--- src/rtl/dcache_port_arbiter.sv ---
// Arbitrates the single data-cache port between tagged speculative loads and an
// in-order buffer of committed stores, bounding store starvation and squashing flushed loads.
module dcache_port_arbiter #(
   parameter int ADDR_W       = 32,
   parameter int DATA_W       = 32,
   parameter int TAG_W        = 4,
   parameter int SB_DEPTH     = 4,
   parameter int STARVE_LIMIT = 8
) (
   input  logic                      clk,
   input  logic                      rst,
   input  logic                      flush,
   input  logic                      ld_valid,
   input  logic [ADDR_W-1:0]         ld_addr,
   input  logic [TAG_W-1:0]          ld_tag,
   output logic                      ld_ready,
   input  logic                      st_commit_valid,
   input  logic [ADDR_W-1:0]         st_commit_addr,
   input  logic [DATA_W-1:0]         st_commit_data,
   output logic                      sb_full,
   output logic [$clog2(SB_DEPTH):0] sb_count,
   output logic                      dc_req_valid,
   output logic                      dc_req_write,
   output logic [ADDR_W-1:0]         dc_req_addr,
   output logic [DATA_W-1:0]         dc_req_data,
   input  logic                      dc_req_ready,
   input  logic                      dc_resp_valid,
   input  logic [DATA_W-1:0]         dc_resp_data,
   output logic                      ld_done_valid,
   output logic [TAG_W-1:0]          ld_done_tag,
   output logic [DATA_W-1:0]         ld_done_data,
   output logic                      busy
);
   localparam int IDX_W = $clog2(SB_DEPTH);
   localparam int PTR_W = IDX_W + 1;
   localparam int CNT_W = $clog2(STARVE_LIMIT + 1);
   localparam logic [CNT_W-1:0] LIMIT = CNT_W'(STARVE_LIMIT);

   typedef enum logic [1:0] {S_IDLE, S_REQ, S_WAIT} state_e;

   state_e            state_q, state_d;
   logic [PTR_W-1:0]  wr_ptr_q, wr_ptr_d, rd_ptr_q, rd_ptr_d;
   logic [ADDR_W-1:0] sb_addr_q [SB_DEPTH];
   logic [DATA_W-1:0] sb_data_q [SB_DEPTH];
   logic [CNT_W-1:0]  starve_q, starve_d;
   logic              squash_q, squash_d;
   logic              req_write_q, req_write_d;
   logic [ADDR_W-1:0] req_addr_q, req_addr_d;
   logic [DATA_W-1:0] req_data_q, req_data_d;
   logic [TAG_W-1:0]  req_tag_q, req_tag_d;

   logic             sb_empty, push, pop, conflict;
   logic             store_cand, load_cand, pick_store, pick_load;
   logic [IDX_W-1:0] head_idx;

   assign sb_count = wr_ptr_q - rd_ptr_q;
   assign sb_full  = (wr_ptr_q[IDX_W-1:0] == rd_ptr_q[IDX_W-1:0]) &&
                     (wr_ptr_q[IDX_W] != rd_ptr_q[IDX_W]);
   assign sb_empty = (wr_ptr_q == rd_ptr_q);
   assign head_idx = rd_ptr_q[IDX_W-1:0];
   assign push     = st_commit_valid & ~sb_full;
   assign wr_ptr_d = wr_ptr_q + PTR_W'(push);
   assign rd_ptr_d = rd_ptr_q + PTR_W'(pop);

   // Every occupied entry is compared, including the head whose write is in flight.
   always_comb begin
      conflict = 1'b0;
      for (int k = 0; k < SB_DEPTH; k++) begin
         if ((PTR_W'(k) < sb_count) && (sb_addr_q[head_idx + IDX_W'(k)] == ld_addr))
            conflict = 1'b1;
      end
   end

   assign store_cand = ~sb_empty;
   assign load_cand  = ld_valid & ~flush & ~conflict;
   assign pick_store = store_cand & (~load_cand | sb_full | (starve_q >= LIMIT));
   assign pick_load  = load_cand & ~pick_store;

   // NOTE: every signal driven here gets a default first so no path can infer a latch.
   always_comb begin
      state_d       = state_q;
      starve_d      = starve_q;
      squash_d      = squash_q;
      req_write_d   = req_write_q;
      req_addr_d    = req_addr_q;
      req_data_d    = req_data_q;
      req_tag_d     = req_tag_q;
      ld_ready      = 1'b0;
      pop           = 1'b0;
      ld_done_valid = 1'b0;
      ld_done_tag   = '0;
      ld_done_data  = '0;
      unique case (state_q)
         S_IDLE: begin
            if (pick_store) begin
               state_d     = S_REQ;
               req_write_d = 1'b1;
               req_addr_d  = sb_addr_q[head_idx];
               req_data_d  = sb_data_q[head_idx];
               starve_d    = '0;
            end else if (pick_load) begin
               state_d     = S_REQ;
               ld_ready    = 1'b1;
               req_write_d = 1'b0;
               req_addr_d  = ld_addr;
               req_data_d  = '0;
               req_tag_d   = ld_tag;
               if (store_cand)
                  starve_d = (starve_q == LIMIT) ? LIMIT : starve_q + 1'b1;
            end
         end
         S_REQ: begin
            if (flush && !req_write_q) squash_d = 1'b1;
            if (dc_req_ready) state_d = S_WAIT;
         end
         S_WAIT: begin
            if (flush && !req_write_q) squash_d = 1'b1;
            if (dc_resp_valid) begin
               state_d  = S_IDLE;
               squash_d = 1'b0;
               if (req_write_q) begin
                  pop = 1'b1;
               end else if (!squash_q) begin
                  ld_done_valid = 1'b1;
                  ld_done_tag   = req_tag_q;
                  ld_done_data  = dc_resp_data;
               end
            end
         end
         default: state_d = S_IDLE;
      endcase
      if (sb_empty) starve_d = '0;
   end

   assign busy         = (state_q != S_IDLE);
   assign dc_req_valid = (state_q == S_REQ);
   assign dc_req_write = dc_req_valid & req_write_q;
   assign dc_req_addr  = dc_req_valid ? req_addr_q : '0;
   assign dc_req_data  = dc_req_valid ? req_data_q : '0;

   always_ff @(posedge clk) begin
      if (rst) begin
         state_q     <= S_IDLE;
         wr_ptr_q    <= '0;
         rd_ptr_q    <= '0;
         starve_q    <= '0;
         squash_q    <= 1'b0;
         req_write_q <= 1'b0;
         req_addr_q  <= '0;
         req_data_q  <= '0;
         req_tag_q   <= '0;
      end else begin
         state_q     <= state_d;
         wr_ptr_q    <= wr_ptr_d;
         rd_ptr_q    <= rd_ptr_d;
         starve_q    <= starve_d;
         squash_q    <= squash_d;
         req_write_q <= req_write_d;
         req_addr_q  <= req_addr_d;
         req_data_q  <= req_data_d;
         req_tag_q   <= req_tag_d;
      end
   end

   // NOTE: buffer storage has no reset; the pointers alone define which entries are live.
   always_ff @(posedge clk) begin
      if (push) begin
         sb_addr_q[wr_ptr_q[IDX_W-1:0]] <= st_commit_addr;
         sb_data_q[wr_ptr_q[IDX_W-1:0]] <= st_commit_data;
      end
   end

endmodule

--- config.mk ---
export PLATFORM = asap7
export DESIGN_NAME = dcache_port_arbiter
export DESIGN_NICKNAME = d
export VERILOG_FILES = /design/src/rtl/dcache_port_arbiter.sv
export SDC_FILE = /design/constraint.sdc
export NUM_CORES = 1
export LEC_CHECK = 0
export BUFFER_PORTS_ARGS = -buffer_cell BUFx4_ASAP7_75t_R
export CAP_MARGIN = 5
export CORE_MARGIN = 1
export CORE_UTILIZATION = 55
export CORNER = TC
export CTS_CLUSTER_SIZE = 40
export DETAILED_ROUTE_END_ITERATION = 8
export GPL_TIMING_DRIVEN = 1
export MAX_ROUTING_LAYER = M5
export PLACE_DENSITY = 0.88
export SLEW_MARGIN = 25
export SYNTH_ARGS = -nofsm -noshare
export SYNTH_HDL_FRONTEND = slang
export SYNTH_SLANG_ARGS = --single-unit
--- constraint.sdc ---
# times in ps, capacitances in fF
create_clock -name clk -period 1050 [get_ports clk]
set_input_delay 157.5 -clock clk [delete_from_list [all_inputs] [get_ports clk]]
set_output_delay 157.5 -clock clk [all_outputs]
set_load 0.5 [all_outputs]
# Word level (Yosys, flattened, before mapping)
# Memories as Yosys holds them, arrays and structs flattened. A register that Yosys moved wholly into a read port is not among the register bits.
# Cells that the tools add are included.
totals:
  mem_count: 2
  output_inout_bits: 109
  in_bits: 139
  elab_cells: 110
  ram_bits: 256
  reg_bits: 82
op_classes:
  eq_ne: 13
  bitwise: 14
  order_cmp: 5
  add_sub_neg: 7
  mux: 45
  reduce_logical: 15
memory_table:
  columns: ["name", "depth", "width", "rd", "rd_ports_with_merged_regs", "write_ports", "line_no", "rtl"]
  rows:
  - ["sb_addr_q", 4, 32, 4, 1, 1, "43", "logic [ADDR_W-1:0] sb_addr_q [SB_DEPTH];"]
  - ["sb_data_q", 4, 32, 1, 1, 1, "44", "logic [DATA_W-1:0] sb_data_q [SB_DEPTH];"]
op_table:
  columns: ["op", "count"]
  rows:
  - ["$mux 32", 10]
  - ["$eq 32x32->1", 4]
  - ["$mux 4", 7]
  - ["$mux 1", 20]
  - ["$mux 2", 6]
  - ["$add 3x1->3", 2]
  - ["$and 1x1->1", 6]
  - ["$logic_and 1x1->1", 6]
  - ["$lt 1x3->1 const A", 2]
  - ["$lt 2x3->1 const A", 2]
  - ["$not 1->1", 6]
  - ["$pmux 2 s3", 1]
  - ["$reduce_and 3->1", 2]
  - ["$reduce_bool 2->1", 3]
  - ["$add 2x2->2 const B", 2]
  - ["$add 4x1->4 const B", 1]
  - ["$eq 4x4->1 const B", 1]
  - ["$ge 4x4->1 const B", 1]
  - ["$eq 3x3->1", 1]
  - ["$ne 3x3->1 const B", 1]
  - ["$sub 3x3->3", 1]
  - ["$add 2x1->2 const B", 1]
  - ["$eq 2x1->1 const B", 1]
  - ["$eq 2x2->1", 1]
  - ["other kinds (10)", 11]

# Depth between registers and ports, before layout
# Gate-level depths: netlist of run 1.
depth:
  word_depth: 18
  mapped_depth: 18
  ltp_nobuf: 12

# Worst setup path before layout of run 1
# Ideal clock, no wire load.
synth_path:
  path_kind: "flip-flop to output port"
  start: "reg rd_ptr_q[0]"
  end: "out ld_ready"
  arrival_ps: 512.4
  n_path_buf: 4
  stages_incl_launch_ff: 16
  path_slack_ps: 380.1
  required_time_ps: 892.5
  cell_sequence: "DFFHQNx1 -> INVx2 -> BUFx2 -> BUFx2 -> BUFx2 -> AND2x2 -> FAx1 -> XOR2x2 -> OR2x2 -> AND4x1 -> AND3x1 -> AND4x1 -> AO222x2 -> OA31x2 -> BUFx6f -> NOR2x2"
synth_via:
  elab_chain_len: 18
  word_cells_on_any_way: 35
  classes_between: "add/sub (4); order compare (4); eq/ne (5); mux (7); bitwise (9); reduce/logical (5); memory (1)"
synth_lines:
  columns: ["item", "line_no", "rtl"]
  rows:
  - ["from (decl)", "42", "logic [PTR_W-1:0] wr_ptr_q, wr_ptr_d, rd_ptr_q, rd_ptr_d;"]
  - ["from (signal assigned)", "155", "rd_ptr_q <= rd_ptr_d;"]
  - ["$sub 3x3->3 (*)", "56", "assign sb_count = wr_ptr_q - rd_ptr_q;"]
  - ["net sb_count[2]", "21", "output logic [$clog2(SB_DEPTH):0] sb_count,"]
  - ["$lt 1x3->1", "69", "if ((PTR_W'(k) < sb_count) && (sb_addr_q[head_idx + IDX_W'(k)] == ld_addr))"]
  - ["$logic_and 1x1->1", "69", null]
  - ["$mux 1 (3 in a row)", "69", null]
  - ["$mux 1 (*)", "69", null]
  - ["$not 1->1 (*)", "75", "assign load_cand = ld_valid & ~flush & ~conflict;"]
  - ["$and 1x1->1 (*)", "75", null]
  - ["$not 1->1", "76", "assign pick_store = store_cand & (~load_cand | sb_full | (starve_q >= LIMIT));"]
  - ["$or 1x1->1 (2 in a row)", "76", null]
  - ["$and 1x1->1", "76", null]
  - ["$not 1->1 (no line)", null, null]
  - ["$and 1x1->1", "77", "assign pick_load = load_cand & ~pick_store;"]
  - ["$mux 1", "101", "end else if (pick_load) begin"]
  - ["$mux 1 (*)", "95", "if (pick_store) begin"]
  - ["$mux 1 (*)", "93", "unique case (state_q)"]
  - ["to (decl)", "16", "output logic ld_ready,"]
# Mark *: on every way through the listed nets, which the timed path passes. The rest lies on a longest branch.

# Worst setup path in the final report of run 1
layout_path:
  start: "reg rd_ptr_q[0]"
  end: "out ld_ready"
layout_via:
  elab_chain_len: 18
  word_cells_on_any_way: 35
  classes_between: "add/sub (4); order compare (4); eq/ne (5); mux (7); bitwise (9); reduce/logical (5); memory (1)"
layout_lines:
  columns: ["item", "line_no"]
  rows:
  - ["$add 2x1->2 / $sub 3x3->3 (equally long branches)", "69, 56"]
  - ["$mem_v2 4x32 / $lt 1x3->1 (equally long branches)", null]
  - ["$eq 32x32->1 / $logic_and 1x1->1 (equally long branches)", "69"]
  - ["$logic_and 1x1->1 / $mux 1 (equally long branches)", "69"]
  - ["$mux 1 (3 in a row)", "69"]
  - ["$not 1->1", "75"]
  - ["$and 1x1->1", "75"]
  - ["$not 1->1", "76"]
  - ["$or 1x1->1 (2 in a row)", "76"]
  - ["$and 1x1->1", "76"]
  - ["$not 1->1 (no line)", null]
  - ["$and 1x1->1", "77"]
  - ["$mux 1", "101"]
  - ["$mux 1 (*)", "95"]
  - ["$mux 1 (*)", "93"]
# Every way passes the cells marked *; elsewhere a longest branch is shown, timed or not.

==> results of run 1 <==
==> cells in the mapped netlist (all sizes together) (8+ instances only) <==
master,count,share of area (%)
AND2,154,4.2
AND3,60,1.6
AND4,11,0.35
AND5,10,0.37
AO21,371,10
AO211,60,4.4
AO221,10,0.46
AO32,65,2.4
AOI21,47,1.7
AOI211,26,1.4
BUF,209,5.0
DFFHQN,338,31
INV,180,2.5
NAND2,123,3.4
NAND3,33,1.7
NOR2,342,9.4
NOR3,8,0.40
OA21,36,1.2
OA211,153,5.6
OAI21,65,2.4
OR2,71,1.9
OR3,38,1.0
OR4,12,0.38
OR5,11,0.40
XNOR2,86,4.3
XOR2,14,0.70
==> flip-flops by register name, indices dropped and copies added, names as in the netlist <==
| signal | cells |
|---|---|
| req_tag_q | 4 |
| squash_q | 1 |
| req_data_q | 32 |
| starve_q | 4 |
| req_addr_q | 32 |
| wr_ptr_q | 3 |
| sb_addr_q | 128 |
| req_write_q | 1 |
| state_q | 2 |
| sb_data_q | 128 |
| rd_ptr_q | 3 |
==> power groups by stage <==
stage	clock network, mW	logic, mW	registers, mW
finish	0.285	0.721	0.748
global route	0.297	0.747	0.754
CTS	0.286	0.709	0.747
detailed placement	0	0.706	0.759
global placement	0	0.693	0.757
floorplan	0	0.624	0.739
==> cell families (layout without fill, tap and decap cells) <==
family	count (synthesis)	in the layout	share of synthesized area [%]
adders and majority gates	1	1	0.0640
buffers and inverters	389	486	7.51
and+or+nand+nor	873	873	25.2
AOI/OAI and AO/OA	863	863	31.3
xor gates and xnor gates	100	100	5.03
DFF	338	338	30.9
==> path summary, 6_finish.rpt <==
| check | startpoint | cells after the start | to |
|---|---|---|---|
| max reg2reg | rd_ptr_q[0] | 13 | req_addr_q[11] |
| max | rd_ptr_q[0] | 12 | ld_ready |
| min reg2reg | sb_data_q[1][21] | 2 | sb_data_q[1][21] |
| min | sb_data_q[1][21] | 2 | sb_data_q[1][21] |
==> layout make-up <==
cell class | instances | share of cell area, %
multi-input cells | 1837 | 56.7
flip-flops and latches | 338 | 28.5
repair buffers | 274 | 8.75
inverters | 180 | 2.30
clock buffers | 25 | 2.06
well taps | 176 | 1.48
clock inverters | 7 | 0.265
==> layer usage <==
layer | routed length, um | up-vias
M4 | 1210 | 221
M6 | 0 | 0
M7 | 0 | -
M3 | 3550 | 1904
M1 | - | 9029
M5 | 278 | 0
M2 | 2590 | 12700
==> worst max-delay path: stages, from the launching register on <==
cell	delay [ps]
DFFHQNx3	101
BUFx10	53
BUFx24	63
AND2x2	48
AO211x2	29
AND3x1	25
AOI211x1	24
AND5x1	48
AND4x1	37
AO222x2	34
OA31x2	81
NOR2x2	41
BUFx4	39
==> results.sh, run 1 <==
export IMPL_status="finished, final reports clean"
export IMPL_final_area_um2=346
export IMPL_grt_max_degree=200
export IMPL_dr_pass1_iters=4
export IMPL_hold_viol_final=0
export IMPL_clk_latency_ps=94
export IMPL_die_area_um2=680
export IMPL_hpwl_mm=5.64
export IMPL_tightest_slew_ps=236
export IMPL_power_switching_uw=595
export IMPL_cp_start_kind="flop"
export IMPL_postCtsHoldBufs=0
export IMPL_ant_nets=0
export IMPL_grt_use_total_pct=16.9
export IMPL_dp_cells=2799
export IMPL_ctsLongestPathBuffers=3
export IMPL_fmax_mhz=1040
export IMPL_synth_area_um2=319
export IMPL_synth_distinct_cells=43
export IMPL_cts_setup_buffers=0
export IMPL_worst_setup_path_type="flop to primary output"
export IMPL_overflow=0
export IMPL_final_setup_viol_count=0
export IMPL_setup_slack_ps=85.9
export IMPL_drive_above_1_share_pct=33.7
export IMPL_cts_htree_levels=1
export IMPL_via_count=23900
export IMPL_combPwrFrac_pct=41.1
export IMPL_finalMaxSlewViolations=0
export IMPL_multiInputGateArea_um2=196
export IMPL_relSlewSlack_pct=26.4
export IMPL_ys_ff_latch=338
export IMPL_hold_worst_slack_ps=70.5
export IMPL_top_usage_layer="M2"
export IMPL_p_leak_nw=301
export IMPL_seq_area_frac_synth_pct=30.9
export IMPL_fin_util_pct=60.7
export IMPL_pwr_share_seq_pct=42.6
export IMPL_place_gp_congestion=0.775
export IMPL_first_global_vias=21000
export IMPL_clkPwrFrac_pct=16.2
export IMPL_m2_usage_pct=30.4
export IMPL_cts_resized=0
export IMPL_core_um2=571
export IMPL_fp_row_count=88
export IMPL_critPathMaxFanout=104
export IMPL_endpoint_kind="primary output"
export IMPL_start_util_pct=55.9
export IMPL_path_clk_slew_ps=19
export IMPL_fin_crit_ps=964
export IMPL_synthFlopType="DFFHQNx1"
export IMPL_dpl_worst_slack_ps=220
export IMPL_final_common_cell="AO21x1"
export IMPL_rsz0062_at_grt="false"
export IMPL_post_route_drc_count=0
export IMPL_diodes=0
export IMPL_p_sw_share_pct=34.0
export IMPL_seqCellArea_um2=98.6
export IMPL_async_flop_share_pct=0
export IMPL_arrival_ps=807
export IMPL_gr_usage_m3_pct=25.6
export IMPL_cp_required_ps=893
export IMPL_avgSynthCellArea_um2=0.124
export IMPL_max_vdd_ir_drop_mv=1.88
export IMPL_grt_pass1_wl_mm=11.4
export IMPL_syn_num_nets=2704
export IMPL_placed_area_um2=336
export IMPL_maxCapViolCount=0
export IMPL_netlist_instances=2564
export IMPL_pwr_density_cell_mw_per_mm2=5060
export IMPL_area_growth_pct=8.65
export IMPL_cts_buffers=19
export IMPL_cts_sinks=338
export IMPL_ios=248
export IMPL_yosysWarnings=1
export IMPL_final_cell_mix="371 x AO21x1, 340 x NOR2x1, 336 x DFFHQNx1"
export IMPL_routed_wl_mm=7.63
export IMPL_die_h_um=26.1
export IMPL_finalCritPeriodShare_pct=91.8
export IMPL_grtUsagem4_pct=4.32
export IMPL_drt_iter0_drc=647
export IMPL_holdCritPathClass="flop to flop"
export IMPL_skew_ps=10.3
export IMPL_nets=2790
export IMPL_root_buffer="BUFx8"
export IMPL_internal_power_mw=1.16
export IMPL_fin_cells=2837
export IMPL_tritoncts="built"
export IMPL_ff2ff_setup_slack_ps=205
export IMPL_p_total_mw=1.75
export IMPL_routedWlPerCell_um=2.69
export IMPL_fill_cells=2640
export IMPL_die_w_um=26.1
export IMPL_final_setup_tns_ps=0
export IMPL_vias_per_cell=8.41
export IMPL_portBuffers=247
No activity file was read; power rests on OpenSTA's default activity.
==> inputs of run 2 (changes only) <==
Settings changed: ABC_AREA from default to 1, MAX_ROUTING_LAYER M5 to default, PLACE_DENSITY 0.88 to 0.87.
==> run 2 against run 1 <==
Against the previous run: non-clock buffer count up 15; register-to-register slack better by 57 ps; hold slack worse by 10 ps; combinational power down 11%; utilization down 0.23 points; largest cell class unchanged; highest routed layer is now M6.
==> results.sh, run 2 <==
export IMPL_status="finished, final reports clean"
export IMPL_fin_crit_ps=883
export IMPL_critPathMaxFanout=57
export IMPL_clk_latency_ps=95
export IMPL_tritoncts="built"
export IMPL_yosysWarnings=1
export IMPL_final_setup_tns_ps=0
export IMPL_endpoint_kind="primary output"
export IMPL_die_w_um=27.4
export IMPL_ant_nets=0
export IMPL_avgSynthCellArea_um2=0.112
export IMPL_path_clk_slew_ps=19
export IMPL_arrival_ps=726
export IMPL_synth_compound_area_share_pct=25.7
export IMPL_yosysTopAreaCell="DFFHQNx1"
export IMPL_pwr_share_seq_pct=41.4
export IMPL_cts_resized=0
export IMPL_dr_wl_m3_mm=3.44
export IMPL_final_setup_viol_count=0
export IMPL_ctsLongestPathBuffers=3
export IMPL_cts_setup_buffers=0
export IMPL_combPwrFrac_pct=40.6
export IMPL_tightest_slew_ps=250
export IMPL_skew_ps=10.7
export IMPL_grt_max_degree=114
export IMPL_nets=3383
export IMPL_ios=248
export IMPL_route_m4_wl_mm=1.18
export IMPL_cts_htree_levels=1
export IMPL_clkPwrFrac_pct=18.0
export IMPL_die_area_um2=749
export IMPL_finalCritPeriodShare_pct=84.1
export IMPL_vias_per_cell=7.36
export IMPL_dpl_worst_slack_ps=290
export IMPL_netlist_instances=3161
export IMPL_synthSimpleGateAreaFrac_pct=35.1
export IMPL_cts_buffers=19
export IMPL_ys_ff_latch=338
export IMPL_synth_common_cells="553 x NOR2x1, 513 x NAND2x1, 338 x DFFHQNx1"
export IMPL_worst_setup_path_type="flop to primary output"
export IMPL_first_global_vias=22600
export IMPL_fmax_mhz=1130
export IMPL_hpwl_mm=5.78
export IMPL_place_gp_congestion=0.609
export IMPL_die_h_um=27.4
export IMPL_p_sw_share_pct=36.8
export IMPL_core_um2=636
export IMPL_overflow=0
export IMPL_start_util_pct=55.6
export IMPL_synth_comb_area_leader="simple AND/OR/NAND/NOR gates"
export IMPL_internal_power_uw=999
export IMPL_synth_most_common_cell="NOR2x1"
export IMPL_power_switching_uw=582
export IMPL_synth_adder_area_share_pct=0.0577
export IMPL_diodes=0
export IMPL_pwr_density_cell_mw_per_mm2=4110
export IMPL_drt_iter0_drc=488
export IMPL_hold_path_depth=1
export IMPL_rsz0062_at_grt="false"
export IMPL_via_count=25700
export IMPL_setup_slack_ps=167
export IMPL_async_flop_share_pct=0
export IMPL_p_leak_nw=327
export IMPL_synthFlopType="DFFHQNx1"
export IMPL_synth_area_top_cells="DFFHQNx1 28%, NOR2x1 14%, NAND2x1 13%"
export IMPL_syn_num_nets=3301
export IMPL_seq_area_frac_synth_pct=27.9
export IMPL_dr_pass1_iters=4
export IMPL_wl_m2_mm=2.98
export IMPL_cp_start_kind="flop"
export IMPL_p_total_mw=1.58
export IMPL_drive_above_1_share_pct=16.9
export IMPL_post_route_drc_count=0
export IMPL_postCtsHoldBufs=0
export IMPL_cts_sinks=338
export IMPL_hold_viol_final=0
export IMPL_holdCritPathClass="flop to flop"
export IMPL_routedWlPerCell_um=2.25
export IMPL_synth_area_um2=354
export IMPL_area_growth_pct=8.64
export IMPL_hold_worst_slack_ps=60.5
export IMPL_grt_use_total_pct=12.3
export IMPL_grt_pass1_wl_mm=12.1
export IMPL_synth_xor_area_share_pct=2.27
export IMPL_root_buffer="BUFx8"
export IMPL_final_cell_mix="553 x NOR2x1, 513 x NAND2x1, 334 x DFFHQNx1"
export IMPL_synth_top_area_share_pct=27.9
export IMPL_cp_required_ps=893
export IMPL_final_common_cell="NOR2x1"
export IMPL_relSlewSlack_pct=21.8
export IMPL_fill_cells=3395
export IMPL_routed_wl_mm=7.86
export IMPL_maxCapViolCount=0
export IMPL_r2r_cells=16
export IMPL_max_vdd_ir_drop_mv=1.68
export IMPL_portBuffers=247
export IMPL_synth_distinct_cells=28
export IMPL_fp_row_count=93
export IMPL_finalMaxSlewViolations=0
[run 2: cell types whose count changed in the layout (fill, tap and decap cells not counted), moves of 107 or more]
| cell | change |
|---|---|
| AO21x1 | -107 |
| AOI21x1 | +198 |
| INVx1 | +144 |
| NAND2x1 | +390 |
| NOR2x1 | +213 |
| OA211x2 | -153 |
| OAI21x1 | +160 |
[run 2: layout make-up]
type | instances | area (um^2) | area share (%)
multi-input combinational | 2268 | 223 | 58.0
timing repair buffer | 289 | 33.6 | 8.74
clock inverter | 8 | 0.787 | 0.205
sequential | 338 | 98.6 | 25.7
inverter | 327 | 14.4 | 3.76
clock buffer | 26 | 7.03 | 1.83
tap | 233 | 6.79 | 1.77
[run 2: power groups by stage]
| stage | sequential, mW | clock (mW) | combinational [mW] |
|---|---|---|---|
| detailed placement | 0.667 | 0 | 0.630 |
| global placement | 0.667 | 0 | 0.622 |
| floorplan | 0.654 | 0 | 0.563 |
| CTS | 0.655 | 0.286 | 0.632 |
| finish | 0.654 | 0.285 | 0.642 |
| global route | 0.659 | 0.296 | 0.674 |
[run 2: worst paths after layout]
path | startpoint | end | slack, ps
setup / recovery | rd_ptr_q[1] | ld_ready | 167
hold / removal | squash_q | squash_q | 61
setup reg to reg | rd_ptr_q[1] | req_data_q[30] | 261
hold reg to reg | squash_q | squash_q | 61
[run 2: worst max-delay path, stage by stage (launching register included)]
cell      delay, ps
DFFHQNx3        127
INVx4            84
BUFx6f           66
AOI21x1          29
NOR2x1           21
XOR2x2           38
NAND2x1          10
NOR2x1           13
NAND2x1          13
NOR3x1           17
AOI21x1          18
NAND3x1          36
NOR2x1           31
AND2x2           38
BUFx4            30
[run 2: through the flow]
step | std cells | util (%) | area, um^2
finish | 3489 | 60.5 | 384
global placement | 3435 | 58.3 | 371
detailed placement | 3435 | 58.3 | 371
floorplan | 3161 | - | 354
CTS | 3469 | 59.5 | 379
global route | 3489 | 60.5 | 384
[run 2: cell families after synthesis]
kind of cell	count (synthesis)
adder cells (fa/ha/maj)	1
flip-flops	338
AND/OR/NAND/NOR	1381
AO/OA/AOI/OAI	836
buffers and inverters	555
XOR/XNOR	50
[run 2: metal layers]
metal | track usage [%] | share of wire [%]
M2 | 31.6 | 38
M3 | 22.4 | 44
M6 | 0 | 0.11
M5 | 2.49 | 3.2
M7 | 0 | 0
M4 | 3.79 | 15
==> inputs of run 3 (changes only) <==
Clock period 1050 ps to 890 ps, I/O delays scaled along.
==> run 3 against run 2 <==
Against the previous run: global-route usage is 0.094 points higher; count of clock-buffer cells in the layout up 3; clock skew up 1.5 ps; flip-flop and latch count did not move; setup slack lost 140 ps; non-clock buffer count increased by 1; sequential power grew 18%; clock power is 18% higher; largest cell class unchanged; largest power group unchanged; highest routed layer is now M5.
==> results.sh, run 3 (synthesis results as in run 2) <==
export IMPL_grt_max_degree=119
export IMPL_clkPwrFrac_pct=18.1
export IMPL_cts_htree_levels=1
export IMPL_hpwl_mm=5.82
export IMPL_die_w_um=27.4
export IMPL_place_gp_congestion=0.589
export IMPL_cts_setup_buffers=0
export IMPL_tightest_slew_ps=304
export IMPL_die_h_um=27.4
export IMPL_start_util_pct=55.6
export IMPL_cts_sinks=338
export IMPL_holdPathEnd="req_tag_q[1]"
export IMPL_placed_area_um2=372
export IMPL_fin_crit_ps=860
export IMPL_ant_nets=0
export IMPL_routedWlPerCell_um=2.26
export IMPL_combPwrFrac_pct=40.6
export IMPL_finalCritPeriodShare_pct=96.6
export IMPL_ios=248
export IMPL_power_switching_uw=684
export IMPL_critPathMaxFanout=110
export IMPL_cp_slowest_cell="DFFHQNx3"
export IMPL_path_clk_slew_ps=19
export IMPL_status="finished, final reports clean"
export IMPL_final_setup_viol_count=0
export IMPL_drive_above_1_share_pct=16.9
export IMPL_skew_ps=12.1
export IMPL_final_setup_tns_ps=0
export IMPL_p_leak_nw=323
export IMPL_root_buffer="BUFx8"
export IMPL_grt_pass1_wl_mm=12.2
export IMPL_fp_row_count=93
export IMPL_fmax_mhz=1160
export IMPL_nets=3384
export IMPL_portBuffers=247
export IMPL_max_vdd_ir_drop_mv=2.05
export IMPL_cts_resized=0
export IMPL_final_cell_mix="553 x NOR2x1, 513 x NAND2x1, 334 x DFFHQNx1"
export IMPL_post_route_drc_count=0
export IMPL_path_cells="BUFx10 > NAND2x1 > OAI21x1 > NAND2x1 > NAND2x1 > OAI21x1 > NOR2x1 > NAND3x1 > NOR3x1 > AOI21x1 > NAND3x1 > OAI21x1 > AND2x2 > BUFx4"
export IMPL_diodes=0
export IMPL_dr_pass1_iters=4
export IMPL_die_area_um2=749
export IMPL_tritoncts="built"
export IMPL_vias_per_cell=7.39
export IMPL_first_global_vias=22700
export IMPL_pwr_share_seq_pct=41.3
export IMPL_cts_buffers=19
export IMPL_pwr_density_cell_mw_per_mm2=4860
export IMPL_cp_required_ps=757
export IMPL_maxCapViolCount=0
export IMPL_final_area_um2=383
export IMPL_worst_setup_path_type="flop to primary output"
export IMPL_routed_wl_mm=7.90
export IMPL_r2r_start="rd_ptr_q[0]"
export IMPL_arrival_ps=727
export IMPL_hold_viol_final=0
export IMPL_ctsLongestPathBuffers=3
export IMPL_rsz0062_at_grt="false"
export IMPL_postCtsHoldBufs=0
export IMPL_clk_latency_ps=96
export IMPL_min_delay_start="rst"
export IMPL_r2r_cells=16
export IMPL_holdCritPathClass="input pin to flop"
export IMPL_finalMaxSlewViolations=0
export IMPL_grt_use_total_pct=12.4
export IMPL_core_um2=636
export IMPL_overflow=0
export IMPL_via_count=25800
export IMPL_area_growth_pct=8.36
export IMPL_endpoint_kind="primary output"
export IMPL_relSlewSlack_pct=5.10
export IMPL_final_common_cell="NOR2x1"
export IMPL_critical_path_buf_inv_count=2
export IMPL_crit_family="simple AND/OR/NAND/NOR gates"
export IMPL_hold_path_depth=2
export IMPL_internal_power_mw=1.18
export IMPL_drt_iter0_drc=506
export IMPL_crit_path_max_incr_delay_ps=96
export IMPL_ff2ff_setup_slack_ps=116
export IMPL_p_sw_share_pct=36.7
export IMPL_reg2reg_to="req_addr_q[16]"
export IMPL_cp_start_kind="flop"
[run 3: cell types whose count changed in the layout (fill, tap and decap cells not counted)]
cell / before / now
BUFx3: 11 / 18
BUFx24: 8 / 4
BUFx2: 2 / 3
BUFx6f: 16 / 10
BUFx12: 0 / 1
BUFx10: 2 / 7
INVx5: 3 / 0
[run 3: power by group through the flow]
stage	clock [mW]	sequential, mW	combinational (mW)
2_1_floorplan	0	0.771	0.664
3_3_place_gp	0	0.784	0.735
3_5_place_dp	0	0.785	0.744
4_1_cts	0.337	0.771	0.748
5_1_grt	0.349	0.776	0.795
6_report	0.337	0.770	0.757
[run 3: worst max path at each step]
stage / from / end / slack (ps) / cells past startpoint
CTS: rd_ptr_q[1] / ld_ready / 69 / 14
global route: rd_ptr_q[1] / ld_ready / 35 / 14
detailed placement: rd_ptr_q[1] / ld_ready / 171 / 14
global placement: rd_ptr_q[1] / ld_ready / 176 / 15
finish: rd_ptr_q[0] / ld_ready / 30 / 14
floorplan: rd_ptr_q[0] / ld_ready / 323 / 15
[run 3: worst reg2reg max path, stage delays in order, from the launching register on]
cell	delay, ps
DFFHQNx3	96
BUFx10	52
NAND2x1	153
OAI21x1	29
NAND2x1	31
NAND2x1	28
OAI21x1	21
NOR2x1	17
NAND3x1	19
NOR3x1	20
AOI21x1	23
NAND3x1	26
OAI21x1	45
BUFx3	91
NOR2x1	72
OAI21x1	22
AOI21x1	13
[run 3: final cells by class]
cell class / instances / area, um^2
Multi-Input combinational cell: 2268 / 223
Clock inverter: 5 / 0.481
Timing Repair Buffer: 290 / 32.7
Sequential cell: 338 / 98.6
Tap cell: 233 / 6.79
Clock buffer: 29 / 7.28
Fill cell: 3353 / 252
Inverter: 327 / 14.4
[run 3: layer usage]
| layer | part of all wire, % | wire length (um) | vias to the layer above | global-route usage (%) |
|---|---|---|---|---|
| M7 | 0 | 0 | - | 0 |
| M6 | 0 | 0 | 0 | 0 |
| M5 | 2.7 | 211 | 0 | 2.15 |
| M4 | 15 | 1200 | 177 | 4.35 |
| M3 | 44 | 3510 | 1654 | 22.8 |
| M2 | 38 | 2970 | 13700 | 31.4 |
| M1 | - | - | 10200 | - |
[run 3: metrics by stage]
stage          worst slack [ps]  total power, mW  hold slack (ps)  instances  utilization [%]
6_report                   30.0             1.86             53.4       3490             60.3
5_1_grt                    34.7             1.92             50.6       3490             60.3
4_1_cts                    69.3             1.86             53.3       3476             59.7
3_5_place_dp                171             1.53             59.7       3442             58.5
3_3_place_gp                176             1.52             60.1       3442             58.5
2_1_floorplan               323             1.44             57.9       3161                -
